## src/rtl/bus_arbiter.sv

```systemverilog
// Round-robin bus arbiter with a one-hot registered enable, bounded hold time with
// preemption, and per-driver lock to keep the bus across multi-cycle transfers.
module bus_arbiter #(
  parameter int unsigned COUNT     = 8,
  parameter int unsigned MAX_HOLD  = 4,
  parameter int unsigned ID_WIDTH  = $clog2(COUNT + 1),
  parameter int unsigned CNT_WIDTH = $clog2(MAX_HOLD + 2)
) (
  input  logic                clk,
  input  logic                reset,
  input  logic [COUNT-1:0]    req,
  input  logic [COUNT-1:0]    lock,
  output logic [COUNT-1:0]    enable,
  output logic [ID_WIDTH-1:0] grant_id,
  output logic                busy,
  output logic                preempt
);

  localparam int unsigned PtrW = (COUNT > 1) ? $clog2(COUNT) : 1;
  localparam logic [CNT_WIDTH-1:0] MaxHoldC = CNT_WIDTH'(MAX_HOLD);

  typedef enum logic [0:0] {StIdle, StOwn} state_e;

  state_e               state_q;
  logic [COUNT-1:0]     enable_q;
  logic [ID_WIDTH-1:0]  grant_id_q;
  logic                 busy_q;
  logic                 preempt_q;
  logic [PtrW-1:0]      ptr_q;
  logic [PtrW-1:0]      owner_q;
  logic [CNT_WIDTH-1:0] hold_q;

  logic                 win_found;
  logic [PtrW-1:0]      win_idx;
  logic [PtrW-1:0]      next_ptr;
  logic                 owner_req;
  logic                 owner_lock;
  logic                 others_req;
  int unsigned          idx;

  // Cyclic search for the first requester starting at ptr_q.
  always_comb begin
    win_found = 1'b0;
    win_idx   = '0;
    idx       = 0;
    for (int unsigned i = 0; i < COUNT; i++) begin
      idx = (int'(ptr_q) + i) % COUNT;
      if (!win_found && req[PtrW'(idx)]) begin
        win_found = 1'b1;
        win_idx   = PtrW'(idx);
      end
    end
  end

  always_comb begin
    next_ptr   = PtrW'((int'(owner_q) + 1) % COUNT);
    owner_req  = req[owner_q];
    owner_lock = lock[owner_q];
    // enable_q is the owner's one-hot while in StOwn.
    others_req = |(req & ~enable_q);
  end

  always_ff @(posedge clk) begin
    if (reset) begin
      state_q    <= StIdle;
      enable_q   <= '0;
      grant_id_q <= '0;
      busy_q     <= 1'b0;
      preempt_q  <= 1'b0;
      ptr_q      <= '0;
      owner_q    <= '0;
      hold_q     <= '0;
    end else begin
      preempt_q <= 1'b0;
      unique case (state_q)
        StIdle: begin
          if (win_found) begin
            enable_q   <= COUNT'(1) << win_idx;
            grant_id_q <= ID_WIDTH'(int'(win_idx) + 1);
            busy_q     <= 1'b1;
            owner_q    <= win_idx;
            hold_q     <= CNT_WIDTH'(1);
            state_q    <= StOwn;
          end
        end
        StOwn: begin
          if (!owner_req) begin
            enable_q   <= '0;
            grant_id_q <= '0;
            busy_q     <= 1'b0;
            ptr_q      <= next_ptr;
            state_q    <= StIdle;
          end else if (MAX_HOLD != 0 && hold_q == MaxHoldC && !owner_lock && others_req) begin
            enable_q   <= '0;
            grant_id_q <= '0;
            busy_q     <= 1'b0;
            preempt_q  <= 1'b1;
            ptr_q      <= next_ptr;
            state_q    <= StIdle;
          end else if (hold_q < MaxHoldC) begin
            hold_q <= hold_q + 1'b1;
          end
        end
        default: state_q <= StIdle;
      endcase
    end
  end

  assign enable   = enable_q;
  assign grant_id = grant_id_q;
  assign busy     = busy_q;
  assign preempt  = preempt_q;

endmodule
```

## config.mk

```make
export PLATFORM = ihp-sg13g2
export DESIGN_NAME = bus_arbiter
export DESIGN_NICKNAME = d
export VERILOG_FILES = /design/src/rtl/bus_arbiter.sv
export SDC_FILE = /design/constraint.sdc
export NUM_CORES = 1
export LEC_CHECK = 0
export ABC_AREA = 1
export BUFFER_PORTS_ARGS = -buffer_cell sg13g2_buf_2
export CAP_MARGIN = 0
export CORE_ASPECT_RATIO = 2
export CORE_MARGIN = 20
export CORE_UTILIZATION = 30
export CTS_BUF_LIST = sg13g2_buf_8 sg13g2_buf_16
export DETAILED_ROUTE_END_ITERATION = 10
export SETUP_SLACK_MARGIN = 0.1
export SYNTH_ARGS = -nofsm -noshare
export SYNTH_HDL_FRONTEND = slang
export SYNTH_SLANG_ARGS = --single-unit
```

## constraint.sdc

```tcl
create_clock -name clk -period 2.3 [get_ports clk]
set_clock_uncertainty 0.15 [all_clocks]
set_input_delay 0.46 -clock clk [delete_from_list [all_inputs] [get_ports clk]]
set_output_delay 0.46 -clock clk [all_outputs]
set_load 0.05 [all_outputs]
```

# After elaboration in Yosys (flattened, before gate mapping)
# Index checks and enable logic that the tools add are counted.
dict set report word_totals {
  register_bits 24
  out_inout_bits 14
  latch_bits 0
  n_memories 0
  rom_bits 0
  wordCells 123
  ramBits 0
  input_bits 18
}
dict set report op_classes {
  muxes 60
  n_reduce_logical 23
  div 0
  multipliers 0
  magnitude_cmp 10
  eq_ne 7
  bitwise 4
  add_sub_neg 10
  shift 1
}
# cell n
set op_table {}
lappend op_table {{2-to-1 mux 3 bit} 14}
lappend op_table {{< comparator 3 x 4 -> 1 bit, second input constant} 9}
lappend op_table {{binary-select mux 1 bit (select 3 bit)} 10}
lappend op_table {{2-to-1 mux 1 bit} 25}
lappend op_table {{2-to-1 mux 8 bit} 3}
lappend op_table {{case mux 8 bit (2 select lines)} 1}
lappend op_table {{adder 3 bit, second input constant} 4}
lappend op_table {{2-to-1 mux 4 bit} 3}
lappend op_table {{adder 3 x 1 -> 3 bit, second input constant} 3}
lappend op_table {{logical AND 1 bit} 9}
lappend op_table {{AND 8 bit} 1}
lappend op_table {{zero test 1 bit} 8}
lappend op_table {{NOT 8 bit} 1}
lappend op_table {{case mux 4 bit (2 select lines)} 1}
lappend op_table {{OR reduction 8 bit} 1}
lappend op_table {{<< shifter 1 x 3 -> 8 bit, first input constant} 1}
lappend op_table {{adder 3 x 2 -> 3 bit, second input constant} 2}
lappend op_table {{!= test 2 x 1 -> 1 bit, second input constant} 3}
lappend op_table {{case mux 3 bit (2 select lines)} 1}
lappend op_table {{AND reduction 2 bit} 3}
lappend op_table {{adder 3 x 1 -> 4 bit, second input constant} 1}
lappend op_table {{!= test 2 bit, second input constant} 2}
lappend op_table {{case mux 1 bit (2 select lines)} 2}
lappend op_table {{AND reduction 4 bit} 1}
lappend op_table {{5 further kinds} 6}

# Logic depth before layout (Yosys ltp)
dict set report depth {
  depth_word 27
  ltp_mapped 20
  mapped_depth_nobuf 18
}

# Least setup slack after synthesis
# No wires, ideal clock.
dict set report synth_timing {
  kind {input to register}
  from {in req[6]}
  to {reg grant_id_q[2] (netlist: grant_id[2])}
  required_time_ns 2.026
  setup_ns 0.124
  n_path_buf 0
  path_slack_ns 0.431
  cell_stages 17
  t_arrival_ns 1.595
  cell_sequence {nand2_1 nand2_1 nand2_1 nand2_2 nand2_2 nand2_2 nor3_2 nand3_1 nor2b_1 nand3_1 nand2_2 nor2b_2 nor2b_2 nand2_1 nand2_1 nor2b_1 nor2_1}
}
dict set report synth_between {
  elab_chain_len 27
  word_cells_on_any_way 58
  classes_between {1 x add/sub; 2 x eq/ne; 37 x mux; 1 x bitwise; 17 x reduce/logical}
}
# item line_no
set synth_lines {}
lappend synth_lines {{start, declared} 11} ;# input logic [COUNT-1:0] req,
lappend synth_lines {{binary-select mux 1 bit (select 3 bit)} 48} ;# if (!win_found && req[PtrW'(idx)]) begin
lappend synth_lines {{2-to-1 mux 1 bit (implied by the code)} 48}
lappend synth_lines {{2-to-1 mux 1 bit} 48}
lappend synth_lines {{zero test 1 bit} 48}
lappend synth_lines {{logical AND 1 bit} 48}
lappend synth_lines {{2-to-1 mux 1 bit} 48}
lappend synth_lines {{zero test 1 bit} 48}
lappend synth_lines {{logical AND 1 bit} 48}
lappend synth_lines {{(+11 left out)} --}
lappend synth_lines {{logical AND 1 bit} 48}
lappend synth_lines {{2-to-1 mux 1 bit} 48}
lappend synth_lines {{zero test 1 bit} 48}
lappend synth_lines {{logical AND 1 bit} 48}
lappend synth_lines {{2-to-1 mux 3 bit} 48}
lappend synth_lines {{adder 3 x 1 -> 4 bit} 79} ;# grant_id_q <= ID_WIDTH'(int'(win_idx) + 1);
lappend synth_lines {{2-to-1 mux 4 bit} 77} ;# if (win_found) begin
lappend synth_lines {{case mux 4 bit (2 select lines)} 75} ;# unique case (state_q)
lappend synth_lines {{end signal, assigned} 79}
lappend synth_lines {{end, declared} 26} ;# logic [ID_WIDTH-1:0] grant_id_q;
# Parallel ways exist; a longest one is shown, timed or not. The select of a mux whose other input is x is not followed.
# A chain may end at the register's enable or synchronous reset.

# Final worst setup path
dict set report layout_timing {
  from {in req[6]}
  to {reg enable_q[3] (netlist: enable[3])}
}
dict set report layout_between {
  elab_chain_len 27
  word_cells_on_any_way 58
  classes_between {2 x eq/ne; 1 x shift; 37 x mux; 1 x bitwise; 17 x reduce/logical}
}
# item line_no
set layout_lines {}
lappend layout_lines {{binary-select mux 1 bit (select 3 bit)} 48}
lappend layout_lines {{2-to-1 mux 1 bit (implied by the code)} 48}
lappend layout_lines {{2-to-1 mux 1 bit} 48}
lappend layout_lines {{zero test 1 bit} 48}
lappend layout_lines {{logical AND 1 bit} 48}
lappend layout_lines {{2-to-1 mux 1 bit} 48}
lappend layout_lines {{zero test 1 bit} 48}
lappend layout_lines {{logical AND 1 bit} 48}
lappend layout_lines {{(+11 left out)} --}
lappend layout_lines {{logical AND 1 bit} 48}
lappend layout_lines {{2-to-1 mux 1 bit} 48}
lappend layout_lines {{zero test 1 bit} 48}
lappend layout_lines {{logical AND 1 bit} 48}
lappend layout_lines {{2-to-1 mux 3 bit} 48}
lappend layout_lines {{<< shifter 1 x 3 -> 8 bit} 78} ;# enable_q <= COUNT'(1) << win_idx;
lappend layout_lines {{2-to-1 mux 8 bit} 77}
lappend layout_lines {{case mux 8 bit (2 select lines)} 75}
lappend layout_lines {{end signal, assigned} 78}
lappend layout_lines {{end, declared} 25} ;# logic [COUNT-1:0] enable_q;
# Parallel ways exist; a longest one is shown, timed or not. The select of a mux whose other input is x is not followed.

==> results <==
- In this run the cell area measured after placement is between 4000 and 5000 sq um.
- The count of input and output buffers is 31.
- Before antenna repair, the detailed router went through 5 iterations.
- The dominant combinational cell family by area after synthesis is simple AND/OR/NAND/NOR gates.
- Clock-pin slew was measured on the worst setup and hold paths at roughly 0.03 ns.
- On the worst path, the slowest cell contributes a delay of 0.15 ns.
- The worst endpoint data arrival time is 1.93 ns.
- The cell count after synthesis is ~330.
- The number of antenna diodes in the final layout is 0.
- Relative to the synthesized area, the layout overhead comes to 18.5%.
- The via count of the first global-routing pass is 2,008.
- In the layout the commonest cells are 91 x sg13g2_nand2_1, 36 x sg13g2_buf_2, 33 x sg13g2_inv_1, 32 x sg13g2_nor2_1.
- The setup path with the least slack is of type input pin to flip-flop.
- For this design, the CTS-stage hold fixing added 0 buffers.
- The fmax is 0.484 GHz.
- Leaving out fill and tap cells, the most frequent cell in the layout is sg13g2_nand2_1.
- In this run the critical register-to-register path is launched from ptr_q[0].
- Setup violations remaining at the end of the flow were counted as 0.
- The fraction of the mapped netlist area in compound gates is 0.131.
- The post-synthesis average cell area is approximately 11 sq um.
- The maximum number of pins on one net before global-route repair is 9.
- The TritonCTS sink count is 23.
- The share of synthesized area occupied by flip-flops and latches is 0.304.
- The worst slack after detailed placement is 0.0676 ns.
- The number of levels in the clock H-tree is 2.
- Once layout is complete, the utilization of the core stands at 0.371.
- For this run, the number of Yosys warnings is 1.
- The count of final max-slew check failures came to 0.
- Summed over all nets, the half-perimeter wirelength after detailed placement is approximately 7500 microns.
- Across the VDD grid, the largest voltage drop is 8560 uV.
- For this configuration, the core starts out at a cell density of 0.313.
- The filler-free cell count of the finished design is 405.
- In this run the worst path has a maximum fanout of 5.
- After detailed routing, the number of vias per cell comes to approximately 6.
- The initial antenna violation count is 0.
- The power per cell area is 634 nW/um^2.
- The standby leakage power is 469 nW.
- The region available for standard cell placement spans 11,800 sq um.
- Max-cap violations in this run came to 0.
- After synthesis, the share of cell area in mux cells is 0.
- In the finished design, the share of the clock period the worst path needs comes to 0.898.
- STA classifies the critical path startpoint as an input pin.
- The worst hold path terminates at busy.
- STA classifies the critical path endpoint as a flip-flop.
- The floorplan step set the die height to 197 microns.
- Measured in cells, the most critical reg-to-reg path has a length of 15.
- The number of distinct standard cells referenced by the synthesized netlist is 31.
- In this run, placement finished with an instance count of around 380.
- The xor and xnor fraction of the mapped netlist area is 0.0196.
- The final routed wirelength across all metal layers is approximately 8900 microns.
- Adding up every negative setup slack in the final design gives 0 ns.
- In the post-route analysis, the smallest setup slack over all paths is 0.234 ns.
- The largest individual stage delay along the critical path comes from the cell sg13g2_nor3_2.
- Along the worst hold path, the cell count comes to 2.
- The layout filler cell count is between 800 and 900.
- The routed wirelength normalized by instance count is ~22 microns.
- In the post-synthesis netlist, the biggest area contributors are sg13g2_dfrbpq_1 30%, sg13g2_nand2_1 19%, sg13g2_a21oi_1 7.6%, sg13g2_nand3_1 7.6%, sg13g2_nor2_1 6.7%.
- At the worst endpoint, the required time is 2.17 ns.
- The cell that appears most often on the critical path is sg13g2_nand2_2.
- The site row count is 40.
- The buffer levels on the longest clock path is 2.
- The max-fanout violation count was 0.
- Across every metal layer, demand over resource in global routing totals 0.0533.
- During I/O placement, the number of pins put on the boundary was 32.
- For this block, the initial DRC count from the detailed router was 203.
- The routed layout has 2,378 vias.
- The register-to-register path setup slack is between 0.2 and 0.3 ns.
- The first global-routing pass estimated 13,400 microns of wire.
- Global routing finished with a remaining overflow of 0.
- The area of the mapped netlist is 3710 sq um.
- The floorplan step defined a die boundary enclosing 23,400 sq um.
- Of the total synthesized cell area, the portion taken by AND, OR, NAND and NOR gates is 0.435.
- Of the cells placed in the final design, the portion with a size suffix greater than 1 is 0.190.
- The endpoint of the worst register-to-register path is enable[3].
- The worst path in the final design needs a cycle of approximately 2.1 ns, including I/O delays and setup.
- The critical path starts at req[6].
- Setup repair after global routing left no endpoint under its margin.
- The flop and latch count out of synthesis is 23.
- During tapcell insertion the tool placed 0 well taps.
- The design area is 4390 sq um.
- The number of clock buffers added by TritonCTS is 5.
- The number of nets in the layout is ~420.
- Routability-driven placement finished with a final weighted congestion of around 0.5.
- The die width is between 100 and 150 microns.
- Once detail routing completed, the nets flagged for antenna violations numbered 0.
- The insertion delay to the later sink of the worst-skew pair is 0.14 ns.
- The clock root buffer is sg13g2_buf_8.
- The portion of synthesized cell area occupied by the leading cell type is 0.304.
- The number of remaining DRC errors is 0.
- Summed over all instances, the cell type with the most area after synthesis is sg13g2_dfrbpq_1.
- TritonCTS built the clock tree.
- The headroom to the max-slew limit is 0.911.
- The critical path goes through buf_2, nand2_1, nand2_1, nand2_1, nand2_2, nand2_2, nand2_2, nor3_2, nand3_1, nor2b_1, nand3_1, nand2_2, nor2b_2, nor2b_2, nand3_1, buf_2, a21oi_1.
- The tightest min-delay check is of the flip-flop to flip-flop type.
- The hold path startpoint is busy.
- The final hold violation count is 0.
- The flow ran to the end, and the final reports show no timing, DRC or antenna violations.
- For the pin with the worst max-slew slack, the measured transition is roughly 0.22 ns.
==> cell families after synthesis <==
kind of cell,after synthesis
xor gates and xnor gates,5
DFF,23
buffers and inverters,47
other,1
AOI/OAI and AO/OA,52
and+or+nand+nor,197
==> critical path, delay by kind of cell <==
family / cells / cell delay (ns)
AND/OR/NAND/NOR: 14 / 1.21
buffers and inverters: 2 / 0.19
AO/OA/AOI/OAI: 1 / 0.06
==> where the power goes <==
part           switching, mW  internal, mW
Clock                  0.102         0.162
Combinational           1.13         0.620
Sequential            0.0706         0.704
Total                   1.30          1.48
==> routing by layer <==
metal,vias to the layer above,GRT usage,wire length [microns]
Metal4,2,0.00970,1040
Metal5,-,0,12
Metal2,1045,0.170,5250
Metal3,134,0.0504,2620
Metal1,1197,-,-
==> worst max path at each step <==
stage | endpoint | depth (start not counted) | slack, ns
CTS | grant_id[2] | 15 | 0.10
finish | enable[3] | 17 | 0.23
global route | enable[3] | 16 | 0.07
floorplan | grant_id[2] | 17 | 0.43
detailed placement | grant_id[2] | 18 | 0.07
global placement | grant_id[2] | 15 | 0.08
==> final cells by class <==
type	instances	area, sq um	share of cell area
sequential	23	1130	0.258
timing repair buffer	63	562	0.128
clock inverter	1	5.44	0.00124
clock buffer	5	118	0.0269
multi-input combinational	254	2200	0.501
tie	23	167	0.0380
inverter	36	207	0.0471
==> what timing repair did <==
item                                    4_1_cts  5_1_grt
setup buffers                                 2       14
endpoints found under the setup margin        1       13
pin swaps                                     3        9
gates resized for setup                       1       15
==> state kept, by name, summed over array words and instances (netlist names) <==
name and flops:
busy 1, enable 8, grant_id 3, hold_q 3
owner_q 3, preempt 1, ptr_q 3, state_q 1
==> cells in the mapped netlist, drive strengths merged <==
| master | instances |
|---|---|
| xnor2 | 4 |
| nor2b | 5 |
| a22oi | 2 |
| nand2b | 7 |
| tiehi | 1 |
| dlygate4sd2 | 1 |
| a21oi | 32 |
| a221oi | 1 |
| buf | 10 |
| nor3 | 3 |
| nor4 | 3 |
| o21ai | 17 |
| xor2 | 1 |
| nand2 | 104 |
| dfrbpq | 23 |
| and2 | 1 |
| inv | 36 |
| nor2 | 40 |
| nand4 | 3 |
| nand3 | 31 |
==> stage by stage <==
stage	power, mW	hold slack, ns
6_report	2.78	0.152
5_1_grt	2.99	0.167
4_1_cts	2.65	0.154
3_5_place_dp	2.34	0.146
3_3_place_gp	2.32	0.149
2_1_floorplan	1.98	0.134
(Power assumes the default switching activity.)
